--- src/rtl/crc_byte_unloader.sv ---
// Serialises a captured CRC value onto a byte-wide valid/ready stream,
// LSB-lane-first or MSB-lane-first, with a one-cycle done pulse at the end.
module crc_byte_unloader #(
    parameter int MAX_BITS       = 32,
    parameter int MAX_BYTES      = 4,
    parameter int MAX_BYTE_WIDTH = 2
) (
    input  logic                      clk,
    input  logic                      reset,
    input  logic                      load,
    input  logic [MAX_BITS-1:0]       value,
    input  logic [MAX_BYTE_WIDTH-1:0] bytewidth,
    input  logic                      msb_first,
    input  logic                      out_ready,
    output logic                      out_valid,
    output logic [7:0]                out_byte,
    output logic                      out_last,
    output logic                      busy,
    output logic                      done,
    output logic                      dbg_state_o
);

    // Stream handshake: a byte moves on a rising edge where out_valid and
    // out_ready are both high; while out_valid is high and out_ready low,
    // out_byte/out_last/out_valid stay frozen.

    typedef enum logic {
        IDLE = 1'b0,
        SEND = 1'b1
    } state_e;

    localparam logic [MAX_BYTE_WIDTH-1:0] LAST_LANE = MAX_BYTE_WIDTH'(MAX_BYTES - 1);
    localparam logic [MAX_BYTE_WIDTH-1:0] ONE       = MAX_BYTE_WIDTH'(1);

    state_e                    state_q;
    logic [MAX_BITS-1:0]       data_q;
    logic [MAX_BYTE_WIDTH-1:0] idx_q;
    logic [MAX_BYTE_WIDTH-1:0] last_q;
    logic                      msb_q;
    logic                      out_valid_q;
    logic [7:0]                out_byte_q;
    logic                      out_last_q;
    logic                      done_q;

    logic [MAX_BYTE_WIDTH-1:0] bw_d;
    logic [MAX_BYTE_WIDTH-1:0] first_idx_d;
    logic [MAX_BYTE_WIDTH-1:0] next_idx_d;
    logic [7:0]                first_byte_d;
    logic [7:0]                next_byte_d;
    logic                      next_last_d;

    function automatic logic [7:0] lane(input logic [MAX_BITS-1:0] d,
                                        input logic [MAX_BYTE_WIDTH-1:0] i);
        logic [7:0] r;
        r = '0;
        for (int k = 0; k < MAX_BYTES; k++) begin
            if (i == MAX_BYTE_WIDTH'(k)) r = d[8*k +: 8];
        end
        return r;
    endfunction

    always_comb begin
        bw_d         = (bytewidth > LAST_LANE) ? LAST_LANE : bytewidth;
        first_idx_d  = msb_first ? bw_d : '0;
        first_byte_d = lane(value, first_idx_d);
        next_idx_d   = msb_q ? (idx_q - ONE) : (idx_q + ONE);
        next_byte_d  = lane(data_q, next_idx_d);
        // Ascending order ends on the captured width, descending on lane 0.
        next_last_d  = msb_q ? (next_idx_d == '0) : (next_idx_d == last_q);
    end

    always_ff @(posedge clk) begin
        if (reset) begin
            state_q     <= IDLE;
            data_q      <= '0;
            idx_q       <= '0;
            last_q      <= '0;
            msb_q       <= 1'b0;
            out_valid_q <= 1'b0;
            out_byte_q  <= '0;
            out_last_q  <= 1'b0;
            done_q      <= 1'b0;
        end else begin
            done_q <= 1'b0;
            case (state_q)
                IDLE: begin
                    if (load) begin
                        state_q     <= SEND;
                        data_q      <= value;
                        last_q      <= bw_d;
                        msb_q       <= msb_first;
                        idx_q       <= first_idx_d;
                        out_valid_q <= 1'b1;
                        out_byte_q  <= first_byte_d;
                        out_last_q  <= (bw_d == '0);
                    end
                end
                SEND: begin
                    if (out_ready) begin
                        if (out_last_q) begin
                            state_q     <= IDLE;
                            out_valid_q <= 1'b0;
                            out_byte_q  <= '0;
                            out_last_q  <= 1'b0;
                            done_q      <= 1'b1;
                        end else begin
                            idx_q      <= next_idx_d;
                            out_byte_q <= next_byte_d;
                            out_last_q <= next_last_d;
                        end
                    end
                end
            endcase
        end
    end

    assign out_valid   = out_valid_q;
    assign out_byte    = out_byte_q;
    assign out_last    = out_last_q;
    assign busy        = (state_q == SEND);
    assign done        = done_q;
    assign dbg_state_o = state_q;

endmodule

--- config.mk ---
export PLATFORM = asap7
export DESIGN_NAME = crc_byte_unloader
export DESIGN_NICKNAME = d
export VERILOG_FILES = /design/src/rtl/crc_byte_unloader.sv
export SDC_FILE = /design/constraint.sdc
export NUM_CORES = 1
export LEC_CHECK = 0
export BUFFER_PORTS_ARGS = -buffer_cell BUFx4_ASAP7_75t_R
export CAP_MARGIN = 20
export CORE_ASPECT_RATIO = 1.1
export CORE_UTILIZATION = 45
export CORNER = BC
export CTS_CLUSTER_DIAMETER = 15
export DETAILED_ROUTE_END_ITERATION = 7
export MAX_ROUTING_LAYER = M5
export PLACE_DENSITY = 0.7
export SETUP_SLACK_MARGIN = 2.0
export SLEW_MARGIN = 20
export SYNTH_ARGS = -nofsm -noshare
export SYNTH_HDL_FRONTEND = slang
export SYNTH_SLANG_ARGS = --single-unit
--- constraint.sdc ---
# times in ps, capacitances in fF
create_clock -name clk -period 158 [get_ports clk]
set_input_delay 0 -clock clk [delete_from_list [all_inputs] [get_ports clk]]
set_output_delay 0 -clock clk [all_outputs]
set_load 2 [all_outputs]
# ---- After elaboration in Yosys (flattened, before gate mapping)
# Index checks and enable logic that the tools add are counted.
dict set report totals {
  regBits 49
  latch_bits 0
  ramBits 0
  romBits 0
  inputBits 39
  output_inout_bits 13
  word_cells 64
  mem_count 0
}
dict set report op_classes {
  add_sub_neg 2
  multipliers 0
  n_div 0
  magnitude_cmp 0
  n_eq_ne 11
  n_shift 0
  n_mux 32
  n_bitwise 2
  reduce_logical 8
}
# operator n
set op_table {}
lappend op_table {{$mux W8} 11}
lappend op_table {{$pmux W8 S2} 1}
lappend op_table {{$mux W1} 11}
lappend op_table {{$mux W2} 5}
lappend op_table {{$eq A2 B2 Y1 const B} 4}
lappend op_table {{$logic_not A2 Y1} 3}
lappend op_table {{$ne A2 B2 Y1 const B} 3}
lappend op_table {{$pmux W1 S2} 3}
lappend op_table {{$reduce_and A3 Y1} 2}
lappend op_table {{$eq A2 B1 Y1 const B} 2}
lappend op_table {{$pmux W2 S2} 1}
lappend op_table {{$reduce_and A2 Y1} 2}
lappend op_table {{$reduce_or A3 Y1} 1}
lappend op_table {{$add A2 B1 Y2 const B} 1}
lappend op_table {{$eq A2 B2 Y1} 1}
lappend op_table {{$ne A2 B1 Y1 const B} 1}
lappend op_table {{$not A1 Y1} 2}
lappend op_table {{$sub A2 B1 Y2 const B} 1}

# ---- Depth between registers and ports, before layout
# Gate-level depths: netlist of the first run.
dict set report logic_depth {
  ltp_word 10
  mapped_depth 7
}

# ---- Worst setup path after synthesis of the first run
# No wires, ideal clock.
dict set report synth_path {
  path_type {reg2reg}
  startpoint {reg msb_q}
  endpoint {reg out_byte_q[2], in the netlist out_byte[2]}
  setup_time_ps 15.2
  arrival_ps 164.3
  required_time_ps 142.8
  slack_ps -21.5
  stages_incl_launch_ff 7
  period_less_slack_ps 179.5
  cell_sequence {DFFHQNx1 > XOR2x2 > BUFx6f > AND3x1 > OR5x1 > INVx1 > OA211x2}
}
dict set report synth_between {
  elab_chain_cells 9
  elab_cells_between_ends 12
  cone_classes {eq/ne (3); mux (8); reduce/logical (1)}
}
# element line_no
set synth_rtl {}
lappend synth_rtl {{start, declared} 39} ;# logic msb_q;
lappend synth_rtl {{start signal, assigned} 91} ;# msb_q <= msb_first;
lappend synth_rtl {{$mux W2 (*)} 66} ;# next_idx_d = msb_q ? (idx_q - ONE) : (idx_q + ONE);
lappend synth_rtl {{$logic_not A2 Y1} 57} ;# if (i == MAX_BYTE_WIDTH'(k)) r = d[8*k +: 8];
lappend synth_rtl {{$mux W8 (3 in series)} 57}
lappend synth_rtl {{$mux W8 (*)} 57}
lappend synth_rtl {{$mux W8 (*)} 100} ;# if (out_last_q) begin
lappend synth_rtl {{$mux W8 (*)} 99} ;# if (out_ready) begin
lappend synth_rtl {{$pmux W8 S2 (*)} 85} ;# case (state_q)
lappend synth_rtl {{end signal, assigned} 94} ;# out_byte_q <= first_byte_d;
lappend synth_rtl {{end signal, assigned} 108} ;# out_byte_q <= next_byte_d;
lappend synth_rtl {{end, declared} 41} ;# logic [7:0] out_byte_q;
# Every way passes the cells marked *; elsewhere a longest branch is shown, timed or not. The select of a mux whose other input is x is not followed.
# A chain may end at the register's enable or synchronous reset.

# ---- Final worst setup path of the first run
dict set report layout_path {
  startpoint {reg msb_q}
  endpoint {reg out_byte_q[4], in the netlist out_byte[4]}
}
# The elaborated chain is that of the path after synthesis.

==> impl_metrics.toml, run 1 <==
[synthesis]
syn_avg_cell_area_um2 = 0.128
ys_warn_count = 1
synth-seq-area-share_pct = 36.9
synthesis.area_um2 = 38.8
synth_ff_type = "DFFHQNx1"
syn_inst = 302
synth.top_cells.by_count = "DFFHQNx1, NAND2x1, OA211x2"
synth_fp_nets = 341
synth_area_leaders = "DFFHQNx1, OA211x2, NAND2x1"
synth.distinct_cells = 31
synth_seq_cells = 49
synthArstFlopShare_pct = 0
synth.most_common_cell = "DFFHQNx1"
yosysTopAreaCell = "DFFHQNx1"
yosysTopAreaCellShare_pct = 36.9

[placed_design]
pre_cts_slack_ps = -22.2
dp_hpwl_um = 655
dp_cells = 429
port_buffers = 51
place_congestion = 0.602

[drt]
firstDrtPassIters = 4
viasPerCell = 6.58
wl_um = 952
wl_m4_um = 80
wl_per_cell_um = 1.81
top_layer = "M5"
wl_m2_um = 378
vias = 3454
ant_nets = 0
wl_m3_um = 458
drc = 0
dr.first_iter.drc_count = 86

[pwr]
clkPwrFrac_pct = 17.6
pwr-share-seq_pct = 45.2
p_sw_share_pct = 30.0
powerDensity_mw_per_mm2 = 22300
leakage_nw = 34.8
vdd_ir_drop_max_mv = 6.67
pwr-share-comb_pct = 37.1
p_int_uw = 853
total_power_mw = 1.22
power_switching_uw = 365

[layout]
final-seq-area_um2 = 14.3
finish.net_count = 494
fillers = 422
area_growth_pct = 41.3
instances_no_fill = 525
antenna_cells = 0
multi_input_area_um2 = 21.5
drive_above_1_share_pct = 55.2

[run_status]
violations = "setup timing"
status = "complete, but fails checks"

[floorplan]
pin_count = 52
die_area_um2 = 127
core_um2 = 83.2
start_util_pct = 46.6
die_h_um = 11.7
rows = 35
dieWidth_um = 10.8

[setup_path]
path_max_fanout = 6
reg2reg_slack_ps = -21
crit_path_top_delay_cell = "DFFHQNx2"
crit_type = "flip-flop to flip-flop"
worstPathArrival_ps = 221
cp.required_ps = 200
worstSetupEndpointType = "flip-flop"
rr_startpoint = "msb_q"
path_cells = "BUFx6f, XOR2x1, BUFx3, NAND2x1, OA211x2, AO21x1, AO32x1"
cpLargestDelayFamily = "compound AO/OA/AOI/OAI gates"
startpoint_type = "flip-flop"
critical_path_buf_inv_count = 2
rr_endpoint = "out_byte[4]"
slowest_delay_ps = 54
reg2regPathDepth = 7

[worst_hold_path]
hold_start = "load"
worstHoldEndpoint = "idx_q[0]"
hold_path_class = "primary input to flip-flop"
hold_path_depth = 4

[global_route]
grt_max_degree = 37
grt_pass1_wl_um = 1530
grt_use_total_pct = 12.1
grt_overflow = 0
grt_pass1_vias = 3212

[flow_run]
max_cap_viol_count = 0

[clocking]
clock-root-buffer = "BUFx2"
clock_path_buffers = 2
path_clk_slew_ps = 32
cts-htree-levels = 2
cts_tree = "built"
clock_sinks = 49
cts-buffers-inserted = 5
clock_latency_ps = 41

[timing]
hold_viol = 0
fmax_mhz = 5590
layout_min_cycle_time_ps = 179
setup_violations = 10
slew-limit-headroom_pct = 83.8
fin_crit_sh_pct = 113
holdWs_ps = 2.15
tightest_slew_ps = 51.9
worst_slack_ps = -21.0
slew_viol_final = 0
rsz0062_at_grt = "yes"
fin_tns_setup_ps = -146
skew_ps = 3.85
per-stage QoR:
step	utilization, %	area (um2)
4_1_cts	65.1	54.1
5_1_grt	65.8	54.8
3_3_place_gp	56.4	46.9
3_5_place_dp	56.4	46.9
2_1_floorplan	-	39.0
6_report	65.8	54.8
metal layers:
layer  vias to the layer above  global-route usage [%]
M7                           -                       -
M1                        1385                       -
M5                           0                    2.63
M6                           0                       -
M4                          31                    1.99
M2                        1802                    21.5
M3                         236                    18.8
cells in the final DEF (no fill, tap or decap), types with 2 or more instances in the layout:
cell / count
AND2x2: 10
AND3x1: 30
AND4x1: 2
AO21x1: 16
AO221x1: 8
AO22x1: 6
AO32x1: 3
AOI21x1: 4
AOI221x1: 3
BUFx2: 82
BUFx3: 29
BUFx4: 51
BUFx4f: 2
BUFx6f: 12
DFFHQNx1: 46
DFFHQNx2: 3
INVx1: 25
NAND2x1: 45
NAND2x2: 2
NOR2x1: 2
OA211x2: 41
OA21x2: 10
OAI21x1: 4
OR2x2: 2
OR5x1: 6
XOR2x2: 2
flip-flops by register name, summed over array words and instances, names as in the netlist:
signal     flops
out_byte       8
msb_q          1
out_last       1
done           1
data_q        32
last_q         2
idx_q          2
busy           1
out_valid      1
area by class of cell:
type,count,share of cell area [%]
clock buffers,7,1.01
flip-flops and latches,49,26.2
inverters,26,2.21
well taps,70,3.73
multi-input cells,204,39.2
repair buffers,169,27.7
how the worst max path moves through the flow:
stage	from	endpoint	slack, ps	cells after the start
floorplan	idx_q[1]	out_byte[2]	-21	7
global placement	msb_q	out_byte[5]	-18	5
detailed placement	msb_q	out_byte[6]	-22	5
CTS	idx_q[1]	out_byte[0]	-17	6
global route	msb_q	out_byte[4]	-24	7
finish	msb_q	out_byte[4]	-21	7
logic make-up after synthesis:
kind of cell    Yosys count  share of synthesized area, %
simple gates            102                          23.9
compound gates           97                          29.2
buf+inv                  50                          8.35
flops                    49                          36.9
xor+xnor                  4                          1.69
tightest hold or removal path, cell delays in order:
cell and delay [ps]:
BUFx2 10, BUFx4 19, AND3x1 12, OA21x2 16
power by group through the flow:
stage	Clock [mW]	Sequential, mW	Combinational (mW)
floorplan	0	0.561	0.274
global placement	0	0.567	0.369
detailed placement	0	0.566	0.372
CTS	0.214	0.551	0.439
global route	0.227	0.554	0.469
finish	0.215	0.551	0.452
repair_timing:
item                                   in CTS  in global routing
setup endpoints to repair                  12                 16
gates cloned                                1                  0
endpoints found under the hold margin      45                  0
setup buffers                               7                  5
hold buffers                               76                  0
resized for setup                           6                  8
pin swaps                                  14                 11
No activity file was read; power rests on OpenSTA's default activity.
==> run 2: changes to the inputs <==
--- a/config.mk
+++ b/config.mk
@@ -12,6 +12,7 @@
 export CORNER = BC
 export CTS_CLUSTER_DIAMETER = 15
 export DETAILED_ROUTE_END_ITERATION = 7
+export GPL_TIMING_DRIVEN = 0
 export MAX_ROUTING_LAYER = M5
 export PLACE_DENSITY = 0.7
 export SETUP_SLACK_MARGIN = 2.0
==> constraint.sdc (replaced) <==
# times in ps, capacitances in fF
create_clock -name clk -period 150 [get_ports clk]
set_input_delay 0 -clock clk [delete_from_list [all_inputs] [get_ports clk]]
set_output_delay 0 -clock clk [all_outputs]
set_load 2 [all_outputs]
==> impl_metrics.toml, run 2 (same netlist as run 1, synthesis figures left out) <==
[global_route]
grt_overflow = 0
grt_use_total_pct = 14.7
grt_pass1_wl_um = 1790
grt_max_degree = 14
grt_pass1_vias = 3471

[clocking]
cts_tree = "built"
path_clk_slew_ps = 32
clock_sinks = 49
clock_latency_ps = 42
clock_path_buffers = 2
cts-buffers-inserted = 5
clock-root-buffer = "BUFx2"
cts-htree-levels = 2

[drt]
wl_per_cell_um = 2.20
wl_um = 1160
vias = 3613
dr.first_iter.drc_count = 101
ant_nets = 0
drc = 0
viasPerCell = 6.87
firstDrtPassIters = 4

[timing]
hold_viol = 0
layout_min_cycle_time_ps = 178
holdWs_ps = 1.77
fmax_mhz = 5610
setup_violations = 41
fin_crit_sh_pct = 119
slew_viol_final = 0
rsz0062_at_grt = "yes"
tightest_slew_ps = 58.2
skew_ps = 3.92
slew-limit-headroom_pct = 81.8
worst_slack_ps = -28.2

[setup_path]
worstPathArrival_ps = 212
cp.required_ps = 183
critical_path_buf_inv_count = 3
crit_path_top_delay_cell = "DFFHQNx1"
crit_type = "flip-flop to flip-flop"
cpLargestDelayFamily = "flip-flops"
startpoint_type = "flip-flop"
reg2regPathDepth = 7
cp_num_cells = 7
path_cells = "BUFx6f, XOR2x2, BUFx6f, AND3x1, OR5x1, INVx1, OA211x2"
cpMostUsedCell = "BUFx6f"
path_max_fanout = 5
worstSetupEndpointType = "flip-flop"
slowest_delay_ps = 43

[floorplan]
dieWidth_um = 10.8
die_h_um = 11.7
pin_count = 52
core_um2 = 83.2
rows = 35
die_area_um2 = 127
start_util_pct = 46.6

[layout]
final_common_cell = "BUFx2"
top_register = "data_q"
instances_no_fill = 526
largest_reg_flops = 32
drive_above_1_share_pct = 56.8
final-seq-area_um2 = 14.3
antenna_cells = 0
fillers = 421
fin_util_pct = 68.8
final_cell_mix = "BUFx2, DFFHQNx1, BUFx4, OA211x2, NAND2x1"
area_growth_pct = 47.6
fin_area_um2 = 57.2
multi_input_area_um2 = 21.6
finish.net_count = 495

[worst_hold_path]
hold_path_class = "primary input to flip-flop"
hold_path_depth = 4

[placed_design]
placed_area_um2 = 46.6
dp_hpwl_um = 713
place_congestion = 0.600
pre_cts_slack_ps = -39.5
dp_cells = 421
port_buffers = 49

[pwr]
powerDensity_mw_per_mm2 = 23300
leakage_nw = 37.9
vdd_ir_drop_max_mv = 6.10

[flow_run]
max_cap_viol_count = 0

[run_status]
violations = "setup timing"
status = "complete, but fails checks"
-- run 2: cell count changes in the layout (fill, tap and decap cells not counted), sizes merged --
cell  previous run  this run
BUF            176       178
XOR2             3         2
-- run 2: area by class of cell --
class / count / share of cell area (%)
Clock buffer: 7 / 0.968
Buffer: 23 / 6.01
Inverter: 26 / 2.22
Tap cell: 70 / 3.57
Sequential cell: 49 / 25.0
Multi-Input combinational cell: 203 / 37.7
Timing Repair Buffer: 148 / 24.5
-- run 2: per-layer routing --
layer | global-route usage (%) | wire length, um | vias to the layer above | share of wire, %
M1 | - | - | 1387 | -
M2 | 25.0 | 421 | 1924 | 36
M3 | 24.1 | 586 | 265 | 51
M4 | 2.33 | 113 | 37 | 9.8
M5 | 2.93 | 35 | 0 | 3.0
M6 | - | 0 | 0 | 0
M7 | - | 0 | - | 0
-- run 2: stage by stage --
stage | power, mW | setup TNS [ps]
6_report | 1.33 | -354
5_1_grt | 1.36 | -482
4_1_cts | 1.32 | -372
3_5_place_dp | 0.992 | -718
3_3_place_gp | 0.991 | -710
2_1_floorplan | 0.890 | -203
-- run 2: path summary, 6_finish.rpt --
check / startpoint / endpoint / slack [ps]
setup / recovery: idx_q[1] / out_byte[2] / -28
hold reg to reg: out_byte[7] / out_byte[7] / 42
hold / removal: load / idx_q[0] / 2
setup reg to reg: idx_q[1] / out_byte[2] / -28
-- run 2: tightest hold or removal path, stage by stage --
cell and delay [ps]:
BUFx2 11, BUFx4 19, AND3x1 13, OA21x2 16
-- run 2: where the power goes --
| part | leakage, nW | switching [mW] | internal, mW |
|---|---|---|---|
| logic | 29.5 | 0.218 | 0.310 |
| registers | 7.97 | 0.0335 | 0.544 |
| clock network | 0.348 | 0.156 | 0.0700 |
| total | 37.9 | 0.408 | 0.925 |
-- run 2: repair_timing --
| action | CTS | global route |
|---|---|---|
| cloned | 9 | 0 |
| resized for setup | 48 | 10 |
| setup endpoints to repair | 46 | 47 |
| hold buffers | 75 | 0 |
| setup buffers | 17 | 0 |
| endpoints found under the hold margin | 44 | 0 |
| pin swaps | 9 | 5 |
==> run 3: changes to the inputs <==
--- a/config.mk
+++ b/config.mk
@@ -14,7 +14,7 @@
 export DETAILED_ROUTE_END_ITERATION = 7
 export GPL_TIMING_DRIVEN = 0
 export MAX_ROUTING_LAYER = M5
-export PLACE_DENSITY = 0.7
+export PLACE_DENSITY = 0.68
 export SETUP_SLACK_MARGIN = 2.0
 export SLEW_MARGIN = 20
 export SYNTH_ARGS = -nofsm -noshare
==> constraint.sdc (replaced) <==
# times in ps, capacitances in fF
create_clock -name clk -period 165 [get_ports clk]
set_input_delay 0 -clock clk [delete_from_list [all_inputs] [get_ports clk]]
set_output_delay 0 -clock clk [all_outputs]
set_load 2 [all_outputs]
==> impl_metrics.toml, run 3 (same netlist as run 1, synthesis figures left out) <==
[run_status]
status = "complete, but fails checks"
violations = "setup timing"

[floorplan]
core_um2 = 83.2
pin_count = 52
start_util_pct = 46.6
die_area_um2 = 127
die_h_um = 11.7
rows = 35
dieWidth_um = 10.8

[worst_hold_path]
hold_path_class = "primary input to flip-flop"
hold_path_depth = 4
hold_start = "out_ready"
worstHoldEndpoint = "done"

[drt]
ant_nets = 0
wl_m2_um = 413
viasPerCell = 6.90
dr.first_iter.drc_count = 64
wl_um = 1100
drc = 0
firstDrtPassIters = 4
wl_m4_um = 107
wl_m3_um = 542
vias = 3579
wl_per_cell_um = 2.12

[layout]
largest_reg_flops = 32
final_common_cell = "BUFx2"
finish.net_count = 487
top_register = "data_q"
antenna_cells = 0
fillers = 464
instances_no_fill = 519
final_cell_mix = "BUFx2, BUFx4, DFFHQNx1, NAND2x1, OA211x2"
area_growth_pct = 39.1
drive_above_1_share_pct = 54.8

[timing]
fmax_mhz = 5560
skew_ps = 4.67
worst_slack_ps = -15.0
hold_viol = 0
holdWs_ps = 2.03
slew-limit-headroom_pct = 81.8
fin_crit_sh_pct = 109
slew_viol_final = 0
layout_min_cycle_time_ps = 180
setup_violations = 8
tightest_slew_ps = 58.3
rsz0062_at_grt = "yes"

[setup_path]
worstSetupEndpointType = "flip-flop"
reg2regPathDepth = 7
path_cells = "BUFx6f, XOR2x2, BUFx6f, AND3x1, OR5x1, INVx1, OA211x2"
worstPathArrival_ps = 214
crit_type = "flip-flop to flip-flop"
rr_startpoint = "idx_q[1]"
critical_path_buf_inv_count = 3
cpMostUsedCell = "BUFx6f"
slowest_delay_ps = 43
cp.required_ps = 199
rr_endpoint = "out_byte[3]"
cpLargestDelayFamily = "flip-flops"
crit_path_top_delay_cell = "DFFHQNx1"
startpoint_type = "flip-flop"
path_max_fanout = 5
reg2reg_slack_ps = -15

[flow_run]
max_cap_viol_count = 0

[clocking]
path_clk_slew_ps = 35
cts-buffers-inserted = 5
clock-root-buffer = "BUFx2"
cts-htree-levels = 2
clock_latency_ps = 43
clock_sinks = 49
clock_path_buffers = 2
cts_tree = "built"

[global_route]
grt_overflow = 0
grt_pass1_wl_um = 1710
grt_pass1_vias = 3369
grt_max_degree = 15
grt_use_total_pct = 13.9

[pwr]
vdd_ir_drop_max_mv = 6.13
leakage_nw = 33.6
powerDensity_mw_per_mm2 = 22800

[placed_design]
dp_hpwl_um = 707
place_congestion = 0.589
port_buffers = 49
dp_cells = 421
pre_cts_slack_ps = -23.5
==> run 3: cell count changes in the layout (fill, tap and decap cells not counted), moves of 2 or more <==
cell     before  now
BUFx12f      12    0
BUFx12        0    2
NAND2x1      40   45
NAND2x2       7    2
BUFx4        47   49
BUFx6f       15    7
BUFx3        11   13
BUFx2        90   96
==> run 3: cell type report <==
class                      count  area [um2]  area share [%]
buffer                        23        2.19            4.06
timing repair buffer         140        12.0            22.2
sequential                    49        14.3            26.5
inverter                      26        1.18            2.19
multi-input combinational    203        21.3            39.5
tap                           70        2.04            3.78
clock buffer                   8       0.904            1.68
==> run 3: worst max path at each step <==
| stage | from | end | depth (start not counted) |
|---|---|---|---|
| final | idx_q[1] | out_byte[3] | 7 |
| after global routing | idx_q[1] | out_byte[3] | 7 |
| after CTS | idx_q[1] | out_byte[2] | 7 |
| after detailed placement | msb_q | out_byte[2] | 6 |
| after global placement | msb_q | out_byte[2] | 6 |
| after floorplan | idx_q[1] | out_byte[2] | 7 |
==> run 3: stage by stage <==
stage,util (%),instance area (um2),TNS (ps),power [mW]
after floorplan,-,38.9,-54.6,0.799
after global placement,55.2,45.9,-388,0.890
after detailed placement,55.2,45.9,-410,0.891
after CTS,64.6,53.7,-80.2,1.22
after global routing,64.8,53.9,-114,1.26
final,64.8,53.9,-86.7,1.23
==> run 3: timing repair <==
item	4_1_cts	5_1_grt
hold buffers	78	0
resized for setup	5	5
setup endpoints to repair	44	9
pin swaps	4	3
setup buffers	11	1
cloned	1	0
endpoints found under the hold margin	45	0
==> run 3: power by group <==
group | switching, mW | internal (mW) | leakage (nW) | total [mW]
sequential | 0.0295 | 0.495 | 7.97 | 0.525
combinational | 0.184 | 0.243 | 24.9 | 0.427
clock | 0.149 | 0.132 | 0.718 | 0.280
total | 0.362 | 0.869 | 33.6 | 1.23
==> run 3: tightest hold or removal path, delay by kind of cell <==
| family | cells | cell delay (ps) |
|---|---|---|
| buf+inv | 2 | 29 |
| simple gates | 2 | 30 |
==> run 3: layer usage <==
layer	track usage (%)	part of all wire (%)	up-vias
M7	-	0	-
M2	23.4	38	1902
M3	23.4	49	265
M1	-	-	1372
M4	1.74	9.7	40
M6	-	0	0
M5	2.76	3.4	0
